### src/rtl/arm_mc_controller_if.sv
// Signal bundle between the multicycle ARM controller and its datapath.
// The datapath (master) supplies instruction fields and ALU flags; the controller (slave) returns enables and selects.
interface arm_mc_controller_if;
    logic [3:0] Cond;
    logic [1:0] Op;
    logic [5:0] Funct;
    logic [3:0] Rd;
    logic [3:0] ALUFlag;

    logic       PCWrite;
    logic       MemWrite;
    logic       RegWrite;
    logic       IRWrite;
    logic       AdrSrc;
    logic [1:0] RegSrc;
    logic [1:0] ALUSrcA;
    logic [1:0] ALUSrcB;
    logic [1:0] ResultSrc;
    logic [1:0] ImmSrc;
    logic [1:0] ALUControl;

    modport master (
        output Cond, Op, Funct, Rd, ALUFlag,
        input  PCWrite, MemWrite, RegWrite, IRWrite, AdrSrc, RegSrc,
               ALUSrcA, ALUSrcB, ResultSrc, ImmSrc, ALUControl
    );

    modport slave (
        input  Cond, Op, Funct, Rd, ALUFlag,
        output PCWrite, MemWrite, RegWrite, IRWrite, AdrSrc, RegSrc,
               ALUSrcA, ALUSrcB, ResultSrc, ImmSrc, ALUControl
    );
endinterface

### src/rtl/arm_mc_controller.sv
// Multicycle ARM control unit: 10-state sequencer, ALU decode, NZCV flags register
// and condition-code gating of every architectural write.
module arm_mc_controller #(
    parameter logic [3:0] RESET_FLAGS = 4'b0000
) (
    input  logic                  clk,
    input  logic                  reset,
    arm_mc_controller_if.slave    bus
);

    typedef enum logic [3:0] {
        S_FETCH,
        S_DECODE,
        S_MEMADR,
        S_MEMREAD,
        S_MEMWB,
        S_MEMWR,
        S_EXECR,
        S_EXECI,
        S_ALUWB,
        S_BRANCH
    } state_t;

    state_t     state;
    state_t     state_next;

    logic [3:0] flags;        // {N,Z,C,V}
    logic       cond_ex_r;
    logic       no_write_r;

    logic       next_pc;
    logic       branch;
    logic       reg_w;
    logic       mem_w;
    logic       ir_write;
    logic       alu_op;
    logic       adr_src;
    logic [1:0] alu_src_a;
    logic [1:0] alu_src_b;
    logic [1:0] result_src;

    logic [3:0] cmd;
    logic [1:0] alu_control;
    logic       is_cmp;
    logic       is_add_sub;
    logic [1:0] flag_w;
    logic       cond_ex;
    logic       no_write_dec;
    logic       pcs;

    assign cmd = bus.Funct[4:1];

    // Condition evaluation always looks at the registered flags, never at ALUFlag.
    always_comb begin
        cond_ex = 1'b0;
        unique case (bus.Cond)
            4'b0000: cond_ex = flags[2];
            4'b0001: cond_ex = ~flags[2];
            4'b0010: cond_ex = flags[1];
            4'b0011: cond_ex = ~flags[1];
            4'b0100: cond_ex = flags[3];
            4'b0101: cond_ex = ~flags[3];
            4'b0110: cond_ex = flags[0];
            4'b0111: cond_ex = ~flags[0];
            4'b1000: cond_ex = flags[1] & ~flags[2];
            4'b1001: cond_ex = ~flags[1] | flags[2];
            4'b1010: cond_ex = (flags[3] == flags[0]);
            4'b1011: cond_ex = (flags[3] != flags[0]);
            4'b1100: cond_ex = ~flags[2] & (flags[3] == flags[0]);
            4'b1101: cond_ex = flags[2] | (flags[3] != flags[0]);
            4'b1110: cond_ex = 1'b1;
            4'b1111: cond_ex = 1'b0;
        endcase
    end

    // CMP only suppresses the register write for data-processing encodings.
    assign no_write_dec = (bus.Op == 2'b00) && (cmd == 4'b1010);

    always_comb begin
        alu_control = 2'b00;
        is_cmp      = 1'b0;
        is_add_sub  = 1'b0;
        if (alu_op) begin
            unique case (cmd)
                4'b0100: begin alu_control = 2'b00; is_add_sub = 1'b1; end
                4'b0010: begin alu_control = 2'b01; is_add_sub = 1'b1; end
                4'b0000: alu_control = 2'b10;
                4'b1100: alu_control = 2'b11;
                4'b1010: begin alu_control = 2'b01; is_cmp = 1'b1; end
                default: alu_control = 2'b00;
            endcase
        end
    end

    assign flag_w[1] = alu_op & (bus.Funct[0] | is_cmp);
    assign flag_w[0] = alu_op & ((bus.Funct[0] & is_add_sub) | is_cmp);

    always_ff @(posedge clk) begin
        if (reset) begin
            state      <= S_FETCH;
            flags      <= RESET_FLAGS;
            cond_ex_r  <= 1'b0;
            no_write_r <= 1'b0;
        end else begin
            // NOTE: non-blocking so every register samples pre-edge values regardless of statement order.
            state <= state_next;
            if (state == S_DECODE) begin
                cond_ex_r  <= cond_ex;
                no_write_r <= no_write_dec;
            end
            if (cond_ex_r && flag_w[1]) flags[3:2] <= bus.ALUFlag[3:2];
            if (cond_ex_r && flag_w[0]) flags[1:0] <= bus.ALUFlag[1:0];
        end
    end

    always_comb begin
        // NOTE: every output gets a default first, so no path through the case can infer a latch.
        state_next = state;
        next_pc    = 1'b0;
        branch     = 1'b0;
        reg_w      = 1'b0;
        mem_w      = 1'b0;
        ir_write   = 1'b0;
        alu_op     = 1'b0;
        adr_src    = 1'b0;
        alu_src_a  = 2'b00;
        alu_src_b  = 2'b00;
        result_src = 2'b00;
        unique case (state)
            S_FETCH: begin
                alu_src_a  = 2'b01;
                alu_src_b  = 2'b10;
                result_src = 2'b10;
                ir_write   = 1'b1;
                next_pc    = 1'b1;
                state_next = S_DECODE;
            end
            S_DECODE: begin
                alu_src_a  = 2'b01;
                alu_src_b  = 2'b10;
                result_src = 2'b10;
                unique case (bus.Op)
                    2'b01:   state_next = S_MEMADR;
                    2'b00:   state_next = bus.Funct[5] ? S_EXECI : S_EXECR;
                    2'b10:   state_next = S_BRANCH;
                    default: state_next = S_FETCH;
                endcase
            end
            S_MEMADR: begin
                alu_src_b  = 2'b01;
                state_next = bus.Funct[0] ? S_MEMREAD : S_MEMWR;
            end
            S_MEMREAD: begin
                adr_src    = 1'b1;
                state_next = S_MEMWB;
            end
            S_MEMWB: begin
                result_src = 2'b01;
                reg_w      = 1'b1;
                state_next = S_FETCH;
            end
            S_MEMWR: begin
                adr_src    = 1'b1;
                mem_w      = 1'b1;
                state_next = S_FETCH;
            end
            S_EXECR: begin
                alu_op     = 1'b1;
                state_next = S_ALUWB;
            end
            S_EXECI: begin
                alu_src_b  = 2'b01;
                alu_op     = 1'b1;
                state_next = S_ALUWB;
            end
            S_ALUWB: begin
                reg_w      = 1'b1;
                state_next = S_FETCH;
            end
            S_BRANCH: begin
                alu_src_a  = 2'b10;
                alu_src_b  = 2'b01;
                result_src = 2'b10;
                branch     = 1'b1;
                state_next = S_FETCH;
            end
            default: state_next = S_FETCH;
        endcase
    end

    assign pcs = branch | (reg_w & (bus.Rd == 4'd15));

    // Enables are masked by reset directly so an interrupted instruction cannot write anything.
    assign bus.PCWrite  = ~reset & (next_pc | (pcs & cond_ex_r));
    assign bus.RegWrite = ~reset & reg_w & cond_ex_r & ~no_write_r;
    assign bus.MemWrite = ~reset & mem_w & cond_ex_r;
    assign bus.IRWrite  = ~reset & ir_write;

    assign bus.AdrSrc     = adr_src;
    assign bus.ALUSrcA    = alu_src_a;
    assign bus.ALUSrcB    = alu_src_b;
    assign bus.ResultSrc  = result_src;
    assign bus.ALUControl = alu_control;
    assign bus.ImmSrc     = bus.Op;
    assign bus.RegSrc     = {bus.Op == 2'b01, bus.Op == 2'b10};

endmodule

### src/flat_wrapper.sv
// flat-port wrapper written by rule: the top's interface ports become plain ports
module arm_mc_controller_flat 
#(
    parameter logic [3:0] RESET_FLAGS = 4'b0000
)
  (clk, reset, bus_Cond, bus_Op, bus_Funct, bus_Rd, bus_ALUFlag, bus_PCWrite, bus_MemWrite, bus_RegWrite, bus_IRWrite, bus_AdrSrc, bus_RegSrc, bus_ALUSrcA, bus_ALUSrcB, bus_ResultSrc, bus_ImmSrc, bus_ALUControl);
  arm_mc_controller_if bus_i ();
  input  logic clk;
  input  logic reset;
  input wire logic [$bits(bus_i.Cond)-1:0] bus_Cond;
  input wire logic [$bits(bus_i.Op)-1:0] bus_Op;
  input wire logic [$bits(bus_i.Funct)-1:0] bus_Funct;
  input wire logic [$bits(bus_i.Rd)-1:0] bus_Rd;
  input wire logic [$bits(bus_i.ALUFlag)-1:0] bus_ALUFlag;
  output wire logic [$bits(bus_i.PCWrite)-1:0] bus_PCWrite;
  output wire logic [$bits(bus_i.MemWrite)-1:0] bus_MemWrite;
  output wire logic [$bits(bus_i.RegWrite)-1:0] bus_RegWrite;
  output wire logic [$bits(bus_i.IRWrite)-1:0] bus_IRWrite;
  output wire logic [$bits(bus_i.AdrSrc)-1:0] bus_AdrSrc;
  output wire logic [$bits(bus_i.RegSrc)-1:0] bus_RegSrc;
  output wire logic [$bits(bus_i.ALUSrcA)-1:0] bus_ALUSrcA;
  output wire logic [$bits(bus_i.ALUSrcB)-1:0] bus_ALUSrcB;
  output wire logic [$bits(bus_i.ResultSrc)-1:0] bus_ResultSrc;
  output wire logic [$bits(bus_i.ImmSrc)-1:0] bus_ImmSrc;
  output wire logic [$bits(bus_i.ALUControl)-1:0] bus_ALUControl;
  assign bus_i.Cond = bus_Cond;
  assign bus_i.Op = bus_Op;
  assign bus_i.Funct = bus_Funct;
  assign bus_i.Rd = bus_Rd;
  assign bus_i.ALUFlag = bus_ALUFlag;
  assign bus_PCWrite = bus_i.PCWrite;
  assign bus_MemWrite = bus_i.MemWrite;
  assign bus_RegWrite = bus_i.RegWrite;
  assign bus_IRWrite = bus_i.IRWrite;
  assign bus_AdrSrc = bus_i.AdrSrc;
  assign bus_RegSrc = bus_i.RegSrc;
  assign bus_ALUSrcA = bus_i.ALUSrcA;
  assign bus_ALUSrcB = bus_i.ALUSrcB;
  assign bus_ResultSrc = bus_i.ResultSrc;
  assign bus_ImmSrc = bus_i.ImmSrc;
  assign bus_ALUControl = bus_i.ALUControl;
  arm_mc_controller #(.RESET_FLAGS(RESET_FLAGS)) u_core (.clk(clk), .reset(reset), .bus(bus_i));
endmodule
### config.mk
export PLATFORM = ihp-sg13g2
export DESIGN_NAME = arm_mc_controller_flat
export DESIGN_NICKNAME = d
export VERILOG_FILES = /design/src/rtl/arm_mc_controller_if.sv /design/src/rtl/arm_mc_controller.sv /design/src/flat_wrapper.sv
export SDC_FILE = /design/constraint.sdc
export NUM_CORES = 1
export LEC_CHECK = 0
export BUFFER_PORTS_ARGS = -buffer_cell sg13g2_buf_2
export CAP_MARGIN = 40
export CORE_MARGIN = 22
export CORE_UTILIZATION = 35
export DETAILED_ROUTE_END_ITERATION = 6
export PLACE_DENSITY = 0.57
export SKIP_CTS_REPAIR_TIMING = 1
export SYNTH_ARGS = -nofsm -noshare
export SYNTH_HDL_FRONTEND = slang
export SYNTH_SLANG_ARGS = --single-unit
### constraint.sdc
create_clock -name clk -period 1.33 [get_ports clk]
set_input_delay 0.0665 -clock clk [delete_from_list [all_inputs] [get_ports clk]]
set_output_delay 0.0665 -clock clk [all_outputs]
set_load 0.01 [all_outputs]
==> metrics.cfg, run 1 <==
[flow_run]
drv_cap=0

[placement]
dp_hpwl_um=3210
place_ws_ns=0.225
routabilityCongestion=0.561
port_buffers=38

[die]
rows=17
die_w_um=111
fp.coreArea_um2=4260
die_h_um=111
tap_cells=0
ioPinCount=39
initial_core_util=0.365
die-area_um2=12200

[finish]
multi_input_area_um2=934
fill_cells=285
final_common_cell=buf_2
finalNetCount=196
drive_gt1_frac=0.267
most-common-layout-cells=buf_2, a21oi_1, nor2_1
area_growth_pct=27.0
n_antenna_cell=0
area.sequential_um2=494

[global_route]
first_global_vias=931
grt_max_degree=9
grt_first_pass_wirelength_um=5820
overflow=0
antenna_found_initial=0
grt_use_total=0.0440

[detailed_routing]
post_drt_via_cell_ratio=5.39
wl_metal4_um=16
wl_metal3_um=1660
ant_nets=0
drc=0
postRouteWirelength_um=3740
dr.pass1.iters=4
wl_metal2_um=2060
wl_per_cell_um=21.7
vias=927
drt_iter0_markers=28

[power]
comb_power_share=0.214
ir_worst_vdd_v=0.00211
switching_share=0.227
switching_power_w=0.000157
total_power_w=0.000689
power.leakage_nw=147
powerDensity_nw_per_um2=349
p_int_w=0.000533
power_frac_clock=0.167
p_seq_frac=0.619

[synthesis]
syn_area_per_cell_um2=12.9
ys_ff_latch=10
yosysWarnings=1
netlist_area_um2=1550
netlist_instances=121
synth.distinct_cells=28
synth-seq-area-share=0.315

[critical_path]
worst-path-max-fanout=5
worst_setup_path_end_kind=output port
crit_chain=buf_1 > nand2b_2 > and2_1 > or4_1 > o21ai_1 > a21o_1 > buf_2
critPathRequiredTime_ns=1.26
start_kind=flip-flop
path_class=reg2out
crit_slowest_cell=or4_1
rr_worst_depth=6
critPathMaxStageDelay_ns=0.20
critPathArrivalTime_ns=1.13

[timing]
setup_tns_ns=0
period_needed_ns=1.20
slew_headroom=0.909
rsz0062_at_grt=false
fmax_ghz=0.835
drv_fanout=0
hold_violations=0
setup_slack_ns=0.132
fin_crit_sh=0.901
skew_ns=0.00434
maxSlewViolCount=0
worstMarginPinSlew_ns=0.228
setup_viol=0

[clock_tree]
clkSinkCount=10
clockRootBuffer=buf_2
cts_inserted_buffers=3
cts_tree=done
htree_levels=1
clkLatencyLatePin_ns=0.17
path_clk_slew_ns=0.07
cts_buffer_depth=2

[worst_hold_path]
min_path_type=in2reg
holdPathStages=2

[outcome]
outcome=completed

## path summary, 6_finish.rpt
check,from,endpoint,slack [ns]
hold / removal,reset,u_core.flags[2]$_SDFFE_PP0P_,0.04
setup reg to reg,u_core.state[2]$_SDFF_PP0_,u_core.flags[0]$_SDFFE_PP0P_,0.15
hold reg to reg,u_core.no_write_r$_SDFFE_PP0P_,u_core.no_write_r$_SDFFE_PP0P_,0.32
setup / recovery,u_core.state[3]$_SDFF_PP0_,bus_PCWrite,0.13
## flip-flops by register name (all words and copies together), names as in the netlist
signal,count
u_core.flags,4
u_core.no_write_r,1
u_core.state,4
u_core.cond_ex_r,1
## logic make-up (layout without fill, tap and decap cells)
group | Yosys count | in the layout | synth area share
AO/OA/AOI/OAI | 22 | 22 | 0.142
other | 1 | 10 | 0.00467
flip-flops | 10 | 10 | 0.315
XOR/XNOR | 2 | 2 | 0.0187
AND/OR/NAND/NOR | 68 | 68 | 0.401
multiplexers | 3 | 3 | 0.0350
buffers and inverters | 15 | 57 | 0.0828
## critical path, delay by kind of cell (launching register included)
kind,cells,cell delay (ns)
flip-flops,1,0.19
AND/OR/NAND/NOR,3,0.42
buffers and inverters,2,0.18
AO/OA/AOI/OAI,2,0.18
## metrics by stage
| step | utilization | instances | instance area [um^2] | hold WS [ns] |
|---|---|---|---|---|
| after floorplan | - | 130 | 1620 | 0.119 |
| after global placement | 0.448 | 165 | 1910 | 0.227 |
| after detailed placement | 0.448 | 165 | 1910 | 0.228 |
| after CTS | 0.455 | 168 | 1940 | 0.0416 |
| after global routing | 0.464 | 172 | 1970 | 0.0335 |
| final | 0.464 | 172 | 1970 | 0.0448 |
## area by class of cell
| class | instances | area share |
|---|---|---|
| Sequential cell | 10 | 0.250 |
| Tie cell | 10 | 0.0368 |
| Timing Repair Buffer | 46 | 0.204 |
| Inverter | 8 | 0.0221 |
| Multi-Input combinational cell | 95 | 0.473 |
| Clock buffer | 3 | 0.0138 |
## power by group through the flow
stage | logic (W) | registers [W] | clock network [W]
2_1_floorplan | 0.0000922 | 0.000428 | 0
3_3_place_gp | 0.000145 | 0.000434 | 0
3_5_place_dp | 0.000146 | 0.000434 | 0
4_1_cts | 0.000146 | 0.000426 | 0.000121
5_1_grt | 0.000165 | 0.000427 | 0.000134
6_report | 0.000148 | 0.000427 | 0.000115
## routing by layer
metal / share of wire / vias up / GRT usage
Metal1: - / 512 / -
Metal2: 0.55 / 409 / 0.112
Metal3: 0.45 / 6 / 0.0696
Metal4: 0.0043 / 0 / 0
Metal5: 0 / - / 0
## synthesized netlist by cell type
cell / count / area share
a21oi_1: 12 / 0.070
nor2_1: 11 / 0.051
dfrbpq_1: 10 / 0.32
nor2b_1: 10 / 0.058
nor3_1: 10 / 0.058
inv_1: 8 / 0.028
nand2b_1: 8 / 0.047
nand2_1: 7 / 0.033
and2_1: 5 / 0.029
o21ai_1: 5 / 0.029
buf_1: 4 / 0.019
nand3b_1: 4 / 0.033
nor4_1: 4 / 0.028
a221oi_1: 3 / 0.028
mux2_1: 3 / 0.035
or2_1: 3 / 0.018
buf_8: 2 / 0.030
nand4_1: 2 / 0.014
a21o_1: 1 / 0.0082
a22oi_1: 1 / 0.0070
buf_2: 1 / 0.0058
nand3_1: 1 / 0.0058
nor3_2: 1 / 0.011
or2_2: 1 / 0.0070
or4_1: 1 / 0.0093
tiehi: 1 / 0.0047
xnor2_1: 1 / 0.0093
xor2_1: 1 / 0.0093
No activity file was read; power rests on OpenSTA's default activity.
==> run 2, diff against run 1 <==
--- a/config.mk
+++ b/config.mk
@@ -10,7 +10,7 @@
 export CORE_MARGIN = 22
 export CORE_UTILIZATION = 35
 export DETAILED_ROUTE_END_ITERATION = 6
-export PLACE_DENSITY = 0.57
+export PLACE_DENSITY = 0.59
 export SKIP_CTS_REPAIR_TIMING = 1
 export SYNTH_ARGS = -nofsm -noshare
 export SYNTH_HDL_FRONTEND = slang
==> constraint.sdc (replaced) <==
create_clock -name clk -period 0.98 [get_ports clk]
set_input_delay 0.049 -clock clk [delete_from_list [all_inputs] [get_ports clk]]
set_output_delay 0.049 -clock clk [all_outputs]
set_load 0.01 [all_outputs]
==> metrics.cfg, run 2 (synthesis gave the netlist of run 1 again) <==
[finish]
drive_gt1_frac=0.316  ; +0.0481
finalNetCount=211  ; +7.7%
largestRegisters=u_core.flags x4, u_core.state x4
n_antenna_cell=0  ; unchanged
final_common_cell=buf_2
area_growth_pct=39.0
most-common-layout-cells=buf_2, buf_1, a21oi_1, nor2_1
fill_cells=270  ; -5.3%
area.sequential_um2=503  ; +1.8%
finalNonFillerCells=187  ; +8.7%
final_core_util=0.508  ; +0.0439
multi_input_area_um2=949  ; +1.6%

[critical_path]
cp_num_buf_inv=2  ; unchanged
crit_family=simple AND/OR/NAND/NOR gates
worstReg2RegStart=u_core.state[2]$_SDFF_PP0_
critPathRequiredTime_ns=0.93  ; -0.33 ns
r2r_setup_slack_ns=-0.02  ; -0.17 ns
start_kind=flip-flop
worst_setup_path_end_kind=output port
r2r_end=u_core.flags[0]$_SDFFE_PP0P_
critPathLaunch=u_core.state[2]$_SDFF_PP0_
critPathMaxStageDelay_ns=0.21  ; about the same
worst-path-max-fanout=6  ; +1
path_class=reg2out
crit_slowest_cell=dfrbpq_2
critPathArrivalTime_ns=1.03  ; -0.10 ns
rr_worst_depth=6  ; unchanged
crit_chain=buf_8 > nand2b_1 > and2_1 > or4_1 > o21ai_1 > a21o_1 > buf_2

[global_route]
first_global_vias=986  ; +5.9%
grt_max_degree=9  ; unchanged
overflow=0  ; unchanged
antenna_found_initial=0  ; unchanged
grt_use_total=0.0457  ; +0.00169
grt_first_pass_wirelength_um=6190  ; +6.4%

[placement]
dp_hpwl_um=3330  ; +3.9%
dp.cells=176  ; +6.7%
routabilityCongestion=0.566  ; +0.82%
port_buffers=38  ; unchanged
place_ws_ns=-0.0121  ; -0.237 ns

[detailed_routing]
wl_metal4_um=51  ; +220%
dr.pass1.iters=4  ; unchanged
wl_metal3_um=1730  ; +3.7%
wl_per_cell_um=21.5  ; -0.91%
drc=0  ; unchanged
post_drt_via_cell_ratio=5.40  ; +0.11%
ant_nets=0  ; unchanged
wl_metal2_um=2250  ; +9.3%
vias=1009  ; +8.8%
postRouteWirelength_um=4030  ; +7.7%
highest-signal-layer=Metal4
drt_iter0_markers=40  ; +43%

[clock_tree]
cts_tree=done
clkLatencyLatePin_ns=0.16  ; about the same
clkSinkCount=10  ; unchanged
path_clk_slew_ns=0.06  ; about the same
htree_levels=1  ; unchanged
clockRootBuffer=buf_2
cts_inserted_buffers=3  ; unchanged
cts_buffer_depth=2  ; unchanged

[power]
ir_worst_vdd_v=0.00614  ; +190%
powerDensity_nw_per_um2=444  ; +27%
total_power_w=0.000959  ; +39%
power.leakage_nw=140  ; -4.8%

[worst_hold_path]
hp-start=reset
min_path_type=in2reg
holdPathStages=2  ; unchanged
min_to=u_core.no_write_r$_SDFFE_PP0P_

[die]
die_h_um=111  ; unchanged
ioPinCount=39  ; unchanged
fp.coreArea_um2=4260  ; unchanged
initial_core_util=0.365  ; unchanged
die_w_um=111  ; unchanged
rows=17  ; unchanged
die-area_um2=12200  ; unchanged
tap_cells=0  ; unchanged

[timing]
whs_ns=0.0370  ; -0.00784 ns
fmax_ghz=0.927
setup_viol=8  ; +8
slew_headroom=0.914  ; +0.00498
rsz0062_at_grt=true
hold_violations=0  ; unchanged
period_needed_ns=1.08
worstMarginPinSlew_ns=0.216  ; -0.0125 ns
skew_ns=0.00328  ; -0.00105 ns
drv_fanout=0  ; unchanged
fin_crit_sh=1.10
maxSlewViolCount=0  ; unchanged
setup_slack_ns=-0.0990  ; -0.231 ns

[outcome]
failed_checks=setup timing
outcome=finished, violations left

[flow_run]
drv_cap=0  ; unchanged

-- run 2: cell count changes in the layout (fill, tap and decap cells not counted), moves of 3 or more --
cell and change:
buf_1 +9, dfrbpq_1 -5, dfrbpq_2 +5, buf_2 +3
buf_8 +3
-- run 2: worst max-delay path by stage --
stage / end / cells after the start / slack, ns
after global placement: bus_PCWrite / 7 / -0.0006
final: bus_PCWrite / 7 / -0.1
after global routing: bus_PCWrite / 7 / -0.19
after detailed placement: u_core.flags[3]$_SDFFE_PP0P_ / 5 / -0.01
after floorplan: u_core.flags[0]$_SDFFE_PP0P_ / 6 / -0.02
after CTS: bus_PCWrite / 7 / -0.18
-- run 2: final cells by class --
class / instances / area share
multi-input cells: 95 / 0.439
clock buffers: 3 / 0.0126
flip-flops and latches: 10 / 0.233
repair buffers: 61 / 0.262
inverters: 8 / 0.0202
tie cells: 10 / 0.0336
-- run 2: stage by stage --
stage / instance area (um^2) / setup TNS (ns)
after floorplan: 1620 / -0.0338
after global placement: 1990 / -0.000642
after detailed placement: 1990 / -0.0237
after CTS: 2020 / -0.508
after global routing: 2160 / -1.48
final: 2160 / -0.287
-- run 2: power breakdown --
| part | switching [W] | internal (W) | total (W) |
|---|---|---|---|
| Combinational | 0.000122 | 0.000115 | 0.000237 |
| Sequential | 0.00000873 | 0.000571 | 0.000580 |
| Clock | 0.0000806 | 0.0000609 | 0.000142 |
| Total | 0.000211 | 0.000747 | 0.000959 |
-- run 2: routing by layer --
metal,vias to the layer above,global-route usage
Metal5,-,0
Metal4,0,0
Metal3,16,0.0696
Metal2,451,0.119
Metal1,542,-
==> run 3, diff against run 2 <==
--- a/config.mk
+++ b/config.mk
@@ -7,10 +7,10 @@
 export LEC_CHECK = 0
 export BUFFER_PORTS_ARGS = -buffer_cell sg13g2_buf_2
 export CAP_MARGIN = 40
-export CORE_MARGIN = 22
-export CORE_UTILIZATION = 35
+export CORE_AREA = 22 22 85 88
 export DETAILED_ROUTE_END_ITERATION = 6
-export PLACE_DENSITY = 0.59
+export DIE_AREA = 0 0 107 110
+export PLACE_DENSITY = 0.69
 export SKIP_CTS_REPAIR_TIMING = 1
 export SYNTH_ARGS = -nofsm -noshare
 export SYNTH_HDL_FRONTEND = slang
==> metrics.cfg, run 3 (synthesis gave the netlist of run 1 again) <==
[outcome]
outcome=finished, violations left
failed_checks=setup timing

[placement]
port_buffers=38  ; unchanged
routabilityCongestion=0.526  ; -7.1%
dp_hpwl_um=3490  ; +4.8%

[global_route]
grt_max_degree=9  ; unchanged
first_global_vias=1043  ; +5.8%
overflow=0  ; unchanged
grt_use_total=0.0519  ; +0.00629
grt_first_pass_wirelength_um=6590  ; +6.4%
antenna_found_initial=0  ; unchanged

[clock_tree]
htree_levels=1  ; unchanged
clockRootBuffer=buf_2
clkLatencyLatePin_ns=0.16  ; about the same
cts_inserted_buffers=3  ; unchanged
cts_tree=done
clkSinkCount=10  ; unchanged
path_clk_slew_ns=0.06  ; about the same
cts_buffer_depth=2  ; unchanged

[finish]
area_growth_pct=39.1  ; about the same
most-common-layout-cells=buf_2, buf_1, a21oi_1, tiehi
area.sequential_um2=494  ; -1.8%
fill_cells=250  ; -7.4%
multi_input_area_um2=969  ; +2.1%
final_common_cell=buf_2
n_antenna_cell=0  ; unchanged
largestRegisters=u_core.flags x4, u_core.state x4
finalNetCount=209  ; -0.95%
drive_gt1_frac=0.324  ; +0.00882

[timing]
fin_crit_sh=1.15  ; +0.0459
drv_fanout=0  ; unchanged
skew_ns=0.00101  ; -0.00227 ns
rsz0062_at_grt=true
setup_tns_ns=-0.261  ; +0.0256 ns
worstMarginPinSlew_ns=0.218  ; +0.00233 ns
hold_violations=0  ; unchanged
period_needed_ns=1.12  ; +0.0450 ns
slew_headroom=0.913  ; -0.000930
maxSlewViolCount=0  ; unchanged
setup_viol=5  ; -3
setup_slack_ns=-0.144  ; -0.0450 ns
fmax_ghz=0.890  ; -4.0%

[critical_path]
critPathMaxStageDelay_ns=0.21  ; about the same
r2r_setup_slack_ns=-0.03  ; about the same
crit_slowest_cell=dfrbpq_2
crit_chain=buf_8 > nand2b_1 > and2_1 > or4_1 > o21ai_1 > a21o_1 > buf_2
worst-path-max-fanout=6  ; unchanged
worst_setup_path_end_kind=output port
worstReg2RegStart=u_core.state[3]$_SDFF_PP0_
r2r_end=u_core.flags[0]$_SDFFE_PP0P_
path_class=reg2out
critPathRequiredTime_ns=0.93  ; about the same
start_kind=flip-flop
critPathArrivalTime_ns=1.07  ; +0.04 ns
rr_worst_depth=6  ; unchanged

[detailed_routing]
drt_iter0_markers=47  ; +18%
wl_metal4_um=160  ; +210%
post_drt_via_cell_ratio=5.49  ; +1.8%
vias=1016  ; +0.69%
wl_metal3_um=1500  ; -13%
postRouteWirelength_um=4200  ; +4.3%
wl_per_cell_um=22.7  ; +5.4%
ant_nets=0  ; unchanged
drc=0  ; unchanged
wl_metal2_um=2540  ; +13%
dr.pass1.iters=4  ; unchanged

[worst_hold_path]
hp-start=reset
min_path_type=in2reg
holdPathStages=2  ; unchanged
min_to=u_core.flags[2]$_SDFFE_PP0P_

[die]
rows=17  ; unchanged
die_h_um=110  ; -0.59%
die-area_um2=11800  ; -3.9%
die_w_um=107  ; -3.3%
ioPinCount=39  ; unchanged
fp.coreArea_um2=4040  ; -5.1%
initial_core_util=0.385  ; +0.0195
tap_cells=0  ; unchanged

[power]
switching_power_w=0.000226  ; +7.0%
power.leakage_nw=126  ; -9.7%
p_seq_frac=0.594  ; -0.011
comb_power_share=0.247  ; about the same
total_power_w=0.000970  ; +1.2%
ir_worst_vdd_v=0.00680  ; +11%
p_int_w=0.000744  ; -0.43%
power_frac_clock=0.158  ; +0.010
powerDensity_nw_per_um2=449  ; +1.1%
switching_share=0.233  ; +0.0126

[flow_run]
drv_cap=0  ; unchanged

run 3: worst max-delay path by stage:
stage / startpoint / endpoint / slack [ns] / cells after the start
after floorplan: u_core.state[3]$_SDFF_PP0_ / u_core.flags[0]$_SDFFE_PP0P_ / -0.02 / 6
after CTS: u_core.state[3]$_SDFF_PP0_ / bus_PCWrite / -0.20 / 7
after detailed placement: u_core.state[3]$_SDFF_PP0_ / u_core.flags[0]$_SDFFE_PP0P_ / -0.02 / 5
final: u_core.state[3]$_SDFF_PP0_ / bus_PCWrite / -0.14 / 7
after global placement: u_core.state[2]$_SDFF_PP0_ / bus_PCWrite / 0.05 / 7
after global routing: u_core.state[3]$_SDFF_PP0_ / bus_PCWrite / -0.22 / 7
run 3: power by group through the flow:
stage | combinational [W] | sequential (W) | clock [W]
after CTS | 0.000222 | 0.000574 | 0.000163
after floorplan | 0.000125 | 0.000581 | 0
after global routing | 0.000267 | 0.000576 | 0.000179
after detailed placement | 0.000221 | 0.000584 | 0
final | 0.000240 | 0.000577 | 0.000154
after global placement | 0.000214 | 0.000585 | 0
run 3: layout make-up:
cell class,count,area share
multi-input combinational,95,0.448
timing repair buffer,59,0.258
sequential,10,0.228
tie,10,0.0336
inverter,8,0.0201
clock buffer,3,0.0126
run 3: metrics by stage:
| step | worst slack, ns | instances | util | hold WS [ns] | area [um^2] |
|---|---|---|---|---|---|
| finish | -0.144 | 185 | 0.535 | 0.0382 | 2160 |
| global route | -0.219 | 185 | 0.535 | 0.0212 | 2160 |
| CTS | -0.202 | 181 | 0.504 | 0.0347 | 2040 |
| detailed placement | -0.0156 | 178 | 0.498 | 0.219 | 2010 |
| global placement | 0.0526 | 178 | 0.498 | 0.214 | 2010 |
| floorplan | -0.0171 | 130 | - | 0.102 | 1620 |
run 3: worst max-delay path: cells and delay by family, from the launching register on:
family                 cells  cell delay (ns)
AOI/OAI and AO/OA          2             0.17
buffers and inverters      2             0.16
DFF                        1             0.21
and+or+nand+nor            3             0.37
run 3: per-layer routing:
metal | track usage | vias up | share of wire
Metal1 | - | 537 | -
Metal2 | 0.146 | 439 | 0.61
Metal5 | 0 | - | 0
Metal3 | 0.0701 | 40 | 0.36
Metal4 | 0 | 0 | 0.038
